<file path="src/rtl/prog_loader.sv">
// prog_loader: assembles a length-prefixed byte stream into 32-bit words
// and writes them to consecutive word addresses from BASE_ADDR.
// Ports: clk, reset (async, active-high); start; byte_valid/byte_data/
// byte_ready stream input; mem_we/mem_a/mem_wd memory write port;
// busy, cpu_hold, done, err, word_count status.
// Optional: PROG_LOADER_CHECKSUM_EN adds a trailing XOR checksum byte.
module prog_loader #(
  parameter logic [31:0] BASE_ADDR = 32'h0000_0000,
  parameter int          MAX_WORDS = 128
) (
  input  logic        clk,
  input  logic        reset,
  input  logic        start,
  input  logic        byte_valid,
  input  logic [7:0]  byte_data,
  output logic        byte_ready,
  output logic        mem_we,
  output logic [31:0] mem_a,
  output logic [31:0] mem_wd,
  output logic        busy,
  output logic        cpu_hold,
  output logic        done,
  output logic        err,
  output logic [7:0]  word_count
);

  typedef enum logic [2:0] {
    S_IDLE,
    S_LEN,
    S_BYTES,
    S_WRITE,
`ifdef PROG_LOADER_CHECKSUM_EN
    S_CHK,
`endif
    S_DONE
  } state_t;

`ifdef PROG_LOADER_CHECKSUM_EN
  localparam state_t S_END = S_CHK;
`else
  localparam state_t S_END = S_DONE;
`endif

  state_t      r_state;
  logic [7:0]  r_n;
  logic [7:0]  r_widx;
  logic [1:0]  r_bidx;
  logic [23:0] r_acc;
`ifdef PROG_LOADER_CHECKSUM_EN
  logic [7:0]  r_csum;
`endif

  state_t w_nxt;
  logic   w_acc;
  logic   w_over;
  logic   w_last;

  assign w_acc  = byte_valid & byte_ready;
  assign w_over = 32'(byte_data) > MAX_WORDS;
  assign w_last = (r_widx + 8'd1) == r_n;

  always_comb begin
    w_nxt = r_state;
    unique case (r_state)
      S_IDLE, S_DONE: begin
        if (start) w_nxt = S_LEN;
      end
      S_LEN: begin
        if (w_acc) begin
          if (byte_data == 8'd0) w_nxt = S_END;
          else if (w_over)       w_nxt = S_DONE;
          else                   w_nxt = S_BYTES;
        end
      end
      S_BYTES: begin
        if (w_acc && r_bidx == 2'd3) w_nxt = S_WRITE;
      end
      S_WRITE: begin
        w_nxt = w_last ? S_END : S_BYTES;
      end
`ifdef PROG_LOADER_CHECKSUM_EN
      S_CHK: begin
        if (w_acc) w_nxt = S_DONE;
      end
`endif
      default: w_nxt = S_IDLE;
    endcase
  end

  // Status outputs are registered from the next state so they line up
  // exactly with the state they describe.
  always_ff @(posedge clk or posedge reset) begin
    if (reset) begin
      r_state    <= S_IDLE;
      r_n        <= 8'd0;
      r_widx     <= 8'd0;
      r_bidx     <= 2'd0;
      r_acc      <= 24'd0;
`ifdef PROG_LOADER_CHECKSUM_EN
      r_csum     <= 8'd0;
`endif
      byte_ready <= 1'b0;
      mem_we     <= 1'b0;
      mem_a      <= BASE_ADDR;
      mem_wd     <= 32'd0;
      busy       <= 1'b0;
      cpu_hold   <= 1'b0;
      done       <= 1'b0;
      err        <= 1'b0;
      word_count <= 8'd0;
    end else begin
      r_state    <= w_nxt;
      byte_ready <= (w_nxt == S_LEN) || (w_nxt == S_BYTES)
`ifdef PROG_LOADER_CHECKSUM_EN
                    || (w_nxt == S_CHK)
`endif
                    ;
      busy       <= (w_nxt != S_IDLE) && (w_nxt != S_DONE);
      cpu_hold   <= (w_nxt != S_IDLE) && (w_nxt != S_DONE);
      done       <= (w_nxt == S_DONE);
      mem_we     <= (w_nxt == S_WRITE);
      unique case (r_state)
        S_IDLE, S_DONE: begin
          if (start) begin
            word_count <= 8'd0;
            err        <= 1'b0;
`ifdef PROG_LOADER_CHECKSUM_EN
            r_csum     <= 8'd0;
`endif
          end
        end
        S_LEN: begin
          if (w_acc) begin
            r_n    <= byte_data;
            r_widx <= 8'd0;
            r_bidx <= 2'd0;
            if (w_over) err <= 1'b1;
          end
        end
        S_BYTES: begin
          if (w_acc) begin
            r_acc  <= {r_acc[15:0], byte_data};
            r_bidx <= r_bidx + 2'd1;
`ifdef PROG_LOADER_CHECKSUM_EN
            r_csum <= r_csum ^ byte_data;
`endif
            // Present address/data together with the write pulse.
            if (r_bidx == 2'd3) begin
              mem_a  <= BASE_ADDR + {22'd0, r_widx, 2'b00};
              mem_wd <= {r_acc, byte_data};
            end
          end
        end
        S_WRITE: begin
          word_count <= word_count + 8'd1;
          r_widx     <= r_widx + 8'd1;
        end
`ifdef PROG_LOADER_CHECKSUM_EN
        S_CHK: begin
          if (w_acc) err <= (byte_data != r_csum);
        end
`endif
        default: ;
      endcase
    end
  end

endmodule

</file>
<file path="config.mk">
export PLATFORM = ihp-sg13g2
export DESIGN_NAME = prog_loader
export DESIGN_NICKNAME = d
export VERILOG_FILES = /design/src/rtl/prog_loader.sv
export SDC_FILE = /design/constraint.sdc
export NUM_CORES = 1
export LEC_CHECK = 0
export BUFFER_PORTS_ARGS = -buffer_cell sg13g2_buf_2
export CAP_MARGIN = 20
export CORE_ASPECT_RATIO = 1.5
export CORE_MARGIN = 17
export CORE_UTILIZATION = 50
export CTS_BUF_LIST = sg13g2_buf_8
export DETAILED_ROUTE_END_ITERATION = 8
export PLACE_DENSITY_LB_ADDON = 0.05
export SYNTH_ARGS = -nofsm -noshare
export SYNTH_HDL_FRONTEND = slang
export SYNTH_SLANG_ARGS = --single-unit
export TNS_END_PERCENT = 5
</file>
<file path="constraint.sdc">
create_clock -name clk -period 1.8 [get_ports clk]
set_input_delay 0 -clock clk [delete_from_list [all_inputs] [get_ports clk]]
set_output_delay 0 -clock clk [all_outputs]
set_load 0.1 [all_outputs]
</file>
### Word-level counts from Yosys, hierarchy flattened

Cells that the tools add are included.

* shift-type cells: 0
* $lt $le $gt $ge: 1
* bitwise logic cells: 1
* divide/modulo/power cells: 0
* $add $sub $neg: 3
* muxes and demuxes: 18
* $mul: 0
* reductions and logical operators: 18
* eq/ne operators: 15

Operators by type and width (number)
* case mux 8 bit (2 select lines): 2
* two-way mux 3 bit: 6
* adder 8 x 1 -> 8 bit (second input constant): 2
* two-way mux 8 bit: 2
* == test 3 x 2 -> 1 bit (second input constant): 4
* case mux 3 bit (4 select lines): 1
* == test 8 bit: 1
* greater-than comparator 8 bit (second input constant): 1
* zero test 8 bit: 1
* != test 2 bit (second input constant): 4
* AND reduction 2 bit: 4
* nonzero test 2 bit: 4
* == test 3 x 1 -> 1 bit (second input constant): 2
* == test 3 bit (second input constant): 2
* AND reduction 3 bit: 2
* two-way mux 2 bit: 2
* case mux 2 bit (2 select lines): 1
* AND reduction 4 bit: 1
* zero test 3 bit: 1
* two-way mux 1 bit: 3
* != test 3 bit (second input constant): 1
* nonzero test 3 bit: 1
* adder 2 x 1 -> 2 bit (second input constant): 1
* == test 2 bit (second input constant): 1
* other kinds (5): 6

* bits in registers: 98
* memories: 0
* output and inout port bits: 78
* bits in latches: 0
* memory bits (writable): 0
* bits of input ports: 12
* word-level logic and storage cells: 69
* memory bits (read-only): 0

### Longest topological paths before layout

Gate-level depths: netlist (run 1).

* depth after elaboration: 7
* depth in mapped cells: 9
* depth with buffers taken out: 6

### Worst setup path after synthesis (run 1)

No wires, ideal clock.

* kind: flip-flop to flip-flop
* start: register, netlist name done
* end: register mem_a[3]
* arrival: 1.324 ns
* clock period less this slack: 1.450 ns
* setup time: 0.126 ns
* stages on the path, launching flop included: 9
* path slack: 0.350 ns
* buffers on the path: 3
* cells stage by stage: dfrbpq_1 -> nor2b_2 -> and2_1 -> nor2b_1 -> buf_2 -> nand3_1 -> buf_4 -> buf_4 -> mux2_1

RTL lines
* to (signal assigned): RTL line 149 `mem_a <= BASE_ADDR + {22'd0, r_widx, 2'b00};`
* to (decl): RTL line 18 `output logic [31:0] mem_a,`

### Worst setup path in the final report (run 1)

* start: register r_state[1]
* end: register r_acc[3]

* word-level cells in the longest chain between the ends: 2

RTL lines
* from (decl): RTL line 44 `state_t r_state;`
* from (signal assigned): RTL line 112 `r_state <= w_nxt;`
* == test 3 x 2 -> 1 bit: RTL line 122 `unique case (r_state)`
* AND reduction 2 bit (no line)
* to (signal assigned): RTL line 142 `r_acc <= {r_acc[15:0], byte_data};`
* to (decl): RTL line 48 `logic [23:0] r_acc;`

No other way between the ends.
A chain may end at the register's enable or synchronous reset.

==> results of run 1 <==
placed cells by master (no fill, tap or decap), types with 2 or more instances in the layout:
cell            n
dfrbpq_1       97
mux2_1         75
buf_2          67
buf_1          32
o21ai_1        26
inv_1          24
tielo          24
buf_8          17
nor2_1         15
nand2_1        12
a21oi_1        12
nand3_1         9
nor2b_1         7
dlygate4sd3_1   7
a21o_1          5
xor2_1          5
nand2b_1        4
xnor2_1         4
and2_1          3
and3_1          2
nor3_1          2
or2_1           2
or4_1           2
nand3b_1        2
state kept, by name (all words and copies together) (netlist names):
register    cells
done            1
word_count      8
r_n             8
r_state         2
err             1
mem_wd         32
r_widx          8
r_acc          24
r_bidx          2
mem_a           8
mem_we          1
byte_ready      1
cpu_hold        1
layer usage:
layer | track usage, % | share of wire, % | up-vias
Metal2 | 17.9 | 57 | 1186
Metal4 | 0.110 | 0.77 | 0
Metal1 | - | - | 1444
Metal5 | 0 | 0 | -
Metal3 | 10.3 | 43 | 14
repair_timing:
item	in CTS	in global routing
endpoints found under the hold margin	17	1
hold buffers	6	1
endpoints found under the setup margin	0	0
worst max-delay path, cell delays in order, from the launching register on:
cell and delay (ns):
dfrbpq_1 0.22, nor2b_2 0.15, and2_1 0.13, nor2b_1 0.12, buf_1 0.17, buf_2 0.17, buf_1 0.22, mux2_1 0.21
final cells by class:
class                      instances  area, um^2
fill                             760        5920
sequential                        97        4750
multi-input combinational        195        2520
timing repair buffer             106         954
clock buffer                      17         401
tie                               24         174
clock inverter                    15        81.6
inverter                          10        56.2
power breakdown:
group | switching, mW | internal (mW)
sequential | 0.261 | 3.78
combinational | 1.34 | 0.630
clock | 0.537 | 0.713
worst max path at each step:
stage | to | from | cells past startpoint
after floorplan | mem_a[3] | done | 8
final | r_acc[3] | r_state[1] | 7
after CTS | r_acc[3] | r_state[1] | 7
after global placement | r_acc[18] | r_state[1] | 7
after global routing | r_acc[3] | r_state[1] | 7
after detailed placement | r_acc[5] | r_state[1] | 7
per-stage QoR:
step / worst slack, ns / cell area (um^2) / hold slack [ns] / cells / util, %
floorplan: 0.350 / 7880 / 0.114 / 366 / -
global placement: 0.337 / 8340 / 0.223 / 425 / 56.2
detailed placement: 0.288 / 8340 / 0.220 / 425 / 56.2
CTS: 0.272 / 8930 / 0.00589 / 463 / 60.1
global route: 0.152 / 8940 / 0.00683 / 464 / 60.2
finish: 0.294 / 8940 / 0.0121 / 464 / 60.2
cells by family (layout without fill, tap and decap cells):
group           count (synthesis)  after routing  share of synthesized area [%]
simple gates                   65             65                           7.55
buf+inv                        50            148                           5.60
other cells                     1             24                         0.0941
compound gates                 46             46                           5.81
xor+xnor                        9              9                           1.69
mux                            75             75                           17.6
flops                          97             97                           61.6
==> impl_metrics.json, run 1 <==
{
  "outcome": "complete, but fails checks",
  "violations": "max-fanout violations",
  "route.metal4.wl_um": 93,
  "critical_path_class": "reg -> reg",
  "fmax_ghz": 0.664,
  "ff2ff_setup_slack_ns": 0.29,
  "die-area_um2": 25200,
  "clock_latency_ns": 0.23,
  "antenna-diode-count": 0,
  "fp.dieH_um": 186,
  "metal3_length_mm": 5.17,
  "path_clk_slew_ns": 0.03,
  "grt_pass1_vias": 2869,
  "ys_ff_latch": 97,
  "setup_tns_ns": 0,
  "fin_crit_sh_pct": 83.7,
  "yosys_warnings": 1,
  "synth_cell_type_count": 32,
  "cts_tree": "built",
  "layout-drive-gt1-share_pct": 19.0,
  "path_max_fanout": 8,
  "cts_buffer_depth": 2,
  "setup_violations": 0,
  "fin_nets": 463,
  "hold_path.class": "in -> reg",
  "hold-path-endpoint": "r_n[5]",
  "synthTopCellsByArea": "dfrbpq_1 (62%), mux2_1 (18%), o21ai_1 (3.1%)",
  "route.detailed.drc": 0,
  "coreArea_um2": 14900,
  "cts_resized": 0,
  "powerDensity_nw_per_um2": 812,
  "cp-end-kind": "flop",
  "yosys.cell_count.top_type": "dfrbpq_1",
  "rr_startpoint": "r_state[1]",
  "globalRouteOverflowTotal": 0,
  "grt_pass1_wl_mm": 19.1,
  "ant_nets": 0,
  "p_leak_nw": 423,
  "syn2layout_area_growth_pct": 15.9,
  "wl_mm": 12.1,
  "worstMarginPinSlew_ns": 0.362,
  "synth_top_area_share_pct": 61.6,
  "required_ns": 1.91,
  "finClkSkew_ns": 0.00440,
  "drtIter0Drc": 128,
  "cts.sinks": 97,
  "rows": 39,
  "antenna_found_initial": 0,
  "hp-start": "byte_data[5]",
  "die_w_um": 135,
  "drt_first_pass_iters": 4,
  "rsz0062_at_grt": "no",
  "viasPerCell": 5.70,
  "ioPinCount": 90,
  "syn_avg_cell_area_um2": 22.5,
  "synthTopCellsByCount": "dfrbpq_1 (97), mux2_1 (75), buf_1 (31)",
  "period_needed_ns": 1.51,
  "slew-limit-headroom_pct": 85.6,
  "whs_path_depth": 2,
  "yosysSeqAreaShare_pct": 61.6,
  "cts_setup_buffers": 0,
  "reg2reg_depth": 7,
  "vias": 2644,
  "grt_max_degree": 17,
  "slew_violations": 0,
  "max_cap_viol_count": 0,
  "startpoint_type": "flop",
  "wl_per_cell_um": 26.1,
  "hold_viol_final": 0,
  "tapCellCount": 0,
  "hpwl_mm": 9.36,
  "total_power_mw": 7.26,
  "vdd_ir_drop_max_mv": 4.76,
  "clockRootBuffer": "buf_8",
  "synth_ff_type": "dfrbpq_1",
  "reg2reg_to": "r_acc[3]",
  "cts.htree.levels": 4,
  "drv_fanout": 1,
  "wl_metal2_mm": 6.86,
  "netlist_area_um2": 7710,
  "track_usage_pct": 6.88,
  "cts_inserted_buffers": 17,
  "port_buffers": 65,
  "gp_congestion": 0.540,
  "yosysTopAreaCell": "dfrbpq_1",
  "synth_cells": 343,
  "start_util_pct": 51.9,
  "arrival_ns": 1.62
}
Power figures use the tool's default switching activity.
==> run 2, diff against run 1 <==
--- a/config.mk
+++ b/config.mk
@@ -5,6 +5,7 @@
 export SDC_FILE = /design/constraint.sdc
 export NUM_CORES = 1
 export LEC_CHECK = 0
+export ABC_AREA = 1
 export BUFFER_PORTS_ARGS = -buffer_cell sg13g2_buf_2
 export CAP_MARGIN = 20
 export CORE_ASPECT_RATIO = 1.5
==> constraint.sdc (replaced) <==
create_clock -name clk -period 1.5 [get_ports clk]
set_input_delay 0 -clock clk [delete_from_list [all_inputs] [get_ports clk]]
set_output_delay 0 -clock clk [all_outputs]
set_load 0.1 [all_outputs]
==> impl_metrics.json, run 2 <==
{
  "path_clk_slew_ns": 0.03,
  "clockRootBuffer": "buf_8",
  "antenna_found_initial": 0,
  "period_needed_ns": 1.36,
  "yosys_warnings": 1,
  "hold_viol_final": 0,
  "p_leak_nw": 410,
  "outcome": "complete, but fails checks",
  "crit_family": "simple AND/OR/NAND/NOR gates",
  "reg.largest.list": "mem_wd: 32 flops, r_acc: 24 flops",
  "ys_ff_latch": 97,
  "yosysSeqAreaShare_pct": 62.3,
  "hold-path-endpoint": "mem_wd[3]",
  "synthTopCellsByCount": "dfrbpq_1 (97), nand2_1 (72), inv_1 (56)",
  "setup_tns_ns": 0,
  "start_util_pct": 51.6,
  "rr_startpoint": "r_widx[0]",
  "cts_setup_buffers": 0,
  "worstMarginPinSlew_ns": 0.338,
  "fp.dieH_um": 185,
  "critPathSlowestCell": "dfrbpq_1",
  "path_cells": "nand3_1 -> nor2_2 -> nand4_1 -> xnor2_1 -> xnor2_1 -> nand2_2 -> nand2_2 -> nand2_2 -> nand2_2 -> nand2_2",
  "synth_ff_type": "dfrbpq_1",
  "reg2reg_depth": 10,
  "layout_commonest_cell": "dfrbpq_1",
  "drt_first_pass_iters": 4,
  "hold_path.class": "in -> reg",
  "cts_buffer_depth": 2,
  "vias": 3172,
  "slew-limit-headroom_pct": 86.5,
  "synth_top_area_share_pct": 62.3,
  "reg2reg_to": "byte_ready",
  "die-area_um2": 25000,
  "drv_fanout": 1,
  "finClkSkew_ns": 0.00453,
  "fin_nets": 575,
  "whs_path_depth": 3,
  "layout-drive-gt1-share_pct": 17.4,
  "wl_mm": 13.5,
  "violations": "max-fanout violations",
  "gp_congestion": 0.532,
  "largest_register_ffs": 32,
  "regMostFlops": "mem_wd",
  "route.detailed.drc": 0,
  "design_area_um2": 8980,
  "ioPinCount": 90,
  "crit_buf_inv": 0,
  "track_usage_pct": 7.72,
  "slew_violations": 0,
  "grt_pass1_vias": 3230,
  "rows": 39,
  "hold-worst-slack_ns": 0.0170,
  "max_cap_viol_count": 0,
  "hp-start": "byte_data[3]",
  "globalRouteOverflowTotal": 0,
  "wl_per_cell_um": 23.4,
  "synthTopCellsByArea": "dfrbpq_1 (62%), nand2_1 (6.9%), o21ai_1 (6.1%)",
  "cp-end-kind": "flop",
  "cts.sinks": 97,
  "startpoint_type": "flop",
  "viasPerCell": 5.51,
  "antenna-diode-count": 0,
  "cp_num_cells": 10,
  "total_power_mw": 9.57,
  "synth_cell_type_count": 25,
  "arrival_ns": 1.47,
  "grt_max_degree": 17,
  "clock_latency_ns": 0.23,
  "critical_path_class": "reg -> reg",
  "yosysTopAreaCell": "dfrbpq_1",
  "crit_top_cell": "nand2_2",
  "dpl-instance-area_um2": 8440,
  "grt_pass1_wl_mm": 21.4,
  "synth_cells": 448,
  "tapCellCount": 0,
  "netlist_area_um2": 7620,
  "die_w_um": 135,
  "vdd_ir_drop_max_mv": 7.17,
  "dp.cells": 541,
  "coreArea_um2": 14800,
  "cts.htree.levels": 4,
  "cts_inserted_buffers": 17,
  "syn_avg_cell_area_um2": 17.0,
  "hpwl_mm": 10.7,
  "ff2ff_setup_slack_ns": 0.14,
  "fin_crit_sh_pct": 90.5,
  "drtIter0Drc": 183,
  "cts_tree": "built",
  "rsz0062_at_grt": "no",
  "fmax_ghz": 0.737,
  "path_max_fanout": 7,
  "ant_nets": 0,
  "final_cells": 576,
  "mostFrequentLayoutCells": "dfrbpq_1 (97), nand2_1 (72), inv_1 (70)",
  "yosys.cell_count.top_type": "dfrbpq_1",
  "powerDensity_nw_per_um2": 1070,
  "setup_violations": 0,
  "required_ns": 1.61,
  "syn2layout_area_growth_pct": 17.8,
  "port_buffers": 65,
  "max_stage_delay_ns": 0.25
}
==> run 2: kinds of logic (layout without fill, tap and decap cells) <==
| family | count (synthesis) | in the layout | synth area share (%) |
|---|---|---|---|
| XOR/XNOR | 6 | 6 | 1.14 |
| AO/OA/AOI/OAI | 96 | 96 | 11.4 |
| other | 1 | 24 | 0.0952 |
| flip-flops | 97 | 97 | 62.3 |
| buffers and inverters | 96 | 201 | 8.00 |
| multiplexers | 8 | 8 | 1.90 |
| AND/OR/NAND/NOR | 144 | 144 | 15.1 |
==> run 2: how the worst max path moves through the flow <==
stage,startpoint,to,slack (ns)
finish,r_widx[0],byte_ready,0.14
global route,r_widx[0],byte_ready,0.01
floorplan,word_count[1],word_count[7],0.03
CTS,r_widx[0],byte_ready,0.14
detailed placement,r_widx[0],byte_ready,0.16
global placement,r_widx[0],byte_ready,0.20
==> run 2: worst register-to-register path, stage delays in order (launching register included) <==
cell and delay [ns]:
dfrbpq_1 0.25, nand3_1 0.19, nor2_2 0.11, nand4_1 0.16, xnor2_1 0.16, xnor2_1 0.13
nand2_2 0.08, nand2_2 0.04, nand2_2 0.05, nand2_2 0.04, nand2_2 0.03
==> run 2: what timing repair did <==
item	4_1_cts	5_1_grt
endpoints found under the hold margin	4	0
hold buffers	3	0
gates resized for setup	0	1
setup endpoints to repair	0	1
==> run 2: metal layers <==
layer / share of wire [%] / routed length, um / vias to the layer above / track usage, %
Metal1: - / - / 1723 / -
Metal2: 61 / 8160 / 1401 / 21.5
Metal3: 38 / 5060 / 48 / 10.6
Metal4: 2.0 / 265 / 0 / 0
Metal5: 0 / 0 / - / 0
==> run 2: layout make-up <==
cell class,count,area (um^2)
clock buffers,17,401
clock inverters,15,81.6
fillers,786,5810
inverters,57,314
multi-input cells,254,2260
flip-flops and latches,97,4750
tie cells,24,174
repair buffers,112,994
==> run 2: stage by stage <==
step / setup WS [ns] / utilization (%)
finish: 0.142 / 60.7
global route: 0.0135 / 60.7
CTS: 0.144 / 60.7
detailed placement: 0.156 / 57.1
global placement: 0.205 / 57.1
floorplan: 0.0314 / -
==> run 2: report_power, final <==
part | switching [mW] | internal [mW]
sequential | 0.348 | 4.76
clock | 0.651 | 0.856
combinational | 2.29 | 0.658
==> run 3, diff against run 2 <==
--- a/config.mk
+++ b/config.mk
@@ -14,6 +14,7 @@
 export CTS_BUF_LIST = sg13g2_buf_8
 export DETAILED_ROUTE_END_ITERATION = 8
 export PLACE_DENSITY_LB_ADDON = 0.05
+export REMOVE_ABC_BUFFERS = 1
 export SYNTH_ARGS = -nofsm -noshare
 export SYNTH_HDL_FRONTEND = slang
 export SYNTH_SLANG_ARGS = --single-unit
==> impl_metrics.json, run 3 (synthesized netlist as in run 2, its figures left out) <==
{
  "hold-path-endpoint": "mem_wd[5]",
  "largest_register_ffs": 32,
  "gp_congestion": 0.563,
  "rr_startpoint": "r_widx[0]",
  "reg2reg_depth": 10,
  "worstMarginPinSlew_ns": 0.377,
  "mostFrequentLayoutCells": "dfrbpq_1 (97), inv_1 (71), nand2_1 (71)",
  "port_buffers": 65,
  "layout-drive-gt1-share_pct": 17.0,
  "clockRootBuffer": "buf_8",
  "cp-end-kind": "flop",
  "fp.dieH_um": 185,
  "ff2ff_setup_slack_ns": 0.15,
  "grt_pass1_vias": 3269,
  "wl_mm": 13.4,
  "cts_buffer_depth": 2,
  "required_ns": 1.62,
  "powerDensity_nw_per_um2": 1060,
  "fin_nets": 587,
  "die_w_um": 135,
  "track_usage_pct": 7.78,
  "path_clk_slew_ns": 0.03,
  "setup_tns_ns": 0,
  "hpwl_mm": 10.7,
  "cts_inserted_buffers": 17,
  "viasPerCell": 5.51,
  "startpoint_type": "flop",
  "globalRouteOverflowTotal": 0,
  "ant_nets": 0,
  "reg.largest.list": "mem_wd: 32 flops, r_acc: 24 flops",
  "syn2layout_area_growth_pct": 18.4,
  "fin_crit_sh_pct": 90.2,
  "drv_fanout": 1,
  "hold_viol_final": 0,
  "clock_latency_ns": 0.23,
  "whs_path_depth": 3,
  "p_leak_nw": 403,
  "arrival_ns": 1.47,
  "fmax_ghz": 0.739,
  "rows": 39,
  "design_area_um2": 9030,
  "grt_max_degree": 17,
  "outcome": "complete, but fails checks",
  "drt_first_pass_iters": 6,
  "finClkSkew_ns": 0.00473,
  "vdd_ir_drop_max_mv": 9.11,
  "path_max_fanout": 7,
  "cts.htree.levels": 4,
  "antenna-diode-count": 0,
  "ioPinCount": 90,
  "reg2reg_to": "byte_ready",
  "die-area_um2": 25000,
  "hold_path.class": "in -> reg",
  "layout_commonest_cell": "dfrbpq_1",
  "max_cap_viol_count": 0,
  "tapCellCount": 0,
  "hp-start": "byte_data[5]",
  "cts.sinks": 97,
  "setup_violations": 0,
  "start_util_pct": 51.6,
  "slew_violations": 0,
  "wl_per_cell_um": 22.9,
  "vias": 3241,
  "place_ws_ns": 0.109,
  "slew-limit-headroom_pct": 84.9,
  "dpl-instance-area_um2": 8530,
  "fin_ws_ns": 0.147,
  "cts_setup_buffers": 0,
  "violations": "max-fanout violations",
  "cts_tree": "built",
  "route.detailed.drc": 0,
  "rsz0062_at_grt": "no",
  "coreArea_um2": 14800,
  "grt_pass1_wl_mm": 21.3,
  "critical_path_class": "reg -> reg",
  "period_needed_ns": 1.35,
  "drtIter0Drc": 195,
  "regMostFlops": "mem_wd",
  "antenna_found_initial": 0
}
-- run 3: changes by cell type in the layout (fill, tap and decap cells not counted), sizes merged --
cell,before,now
buf,126,140
dlygate4sd3,3,1
-- run 3: how the worst max path moves through the flow --
stage | cells after the start | slack (ns) | to | startpoint
5_1_grt | 10 | 0.002 | byte_ready | r_widx[0]
2_1_floorplan | 7 | -2.12 | byte_ready | byte_ready
6_report | 10 | 0.15 | byte_ready | r_widx[0]
3_5_place_dp | 8 | 0.11 | mem_a[5] | r_state[1]
4_1_cts | 10 | 0.10 | mem_wd[19] | r_state[1]
3_3_place_gp | 10 | 0.19 | byte_ready | r_widx[0]
-- run 3: area by class of cell --
class,count,area (um^2)
Fill cell,805,5760
Sequential cell,97,4750
Multi-Input combinational cell,254,2260
Timing Repair Buffer,124,1050
Clock buffer,17,401
Inverter,57,312
Tie cell,24,174
Clock inverter,15,81.6
-- run 3: per-stage QoR --
stage	power [mW]	instances	utilization [%]	hold WS, ns
final	9.54	588	61.1	0.00714
after global routing	9.97	588	61.1	0.00733
after CTS	9.62	588	61.0	0.00945
after detailed placement	8.09	555	57.7	0.223
after global placement	8.05	553	57.6	0.215
after floorplan	7.43	432	-	0.114
-- run 3: timing repair --
action / CTS / global route
endpoints found under the setup margin: 0 / 6
hold endpoints to repair: 1 / 0
hold buffers: 1 / 0
resized for setup: 0 / 1
-- run 3: power by group --
part           internal, mW  switching (mW)
clock network         0.856           0.645
logic                 0.659            2.28
registers              4.76           0.338
total                  6.28            3.26
-- run 3: per-layer routing --
metal   wire, um  vias to the layer above  share of wire, %  track usage, %
Metal1         -                     1742                 -               -
Metal2      7820                     1456                58            21.3
Metal3      5430                       43                40            10.9
Metal5         0                        -                 0               0
Metal4       197                        0               1.5               0
-- run 3: worst max-delay path: stages (launching register included) --
cell      delay (ns)
dfrbpq_1        0.24
nand3_1         0.19
nor2_2          0.12
nand4_1         0.17
xnor2_1         0.15
xnor2_1         0.13
nand2_2         0.08
nand2_2         0.04
nand2_2         0.05
nand2_2         0.04
nand2_2         0.03
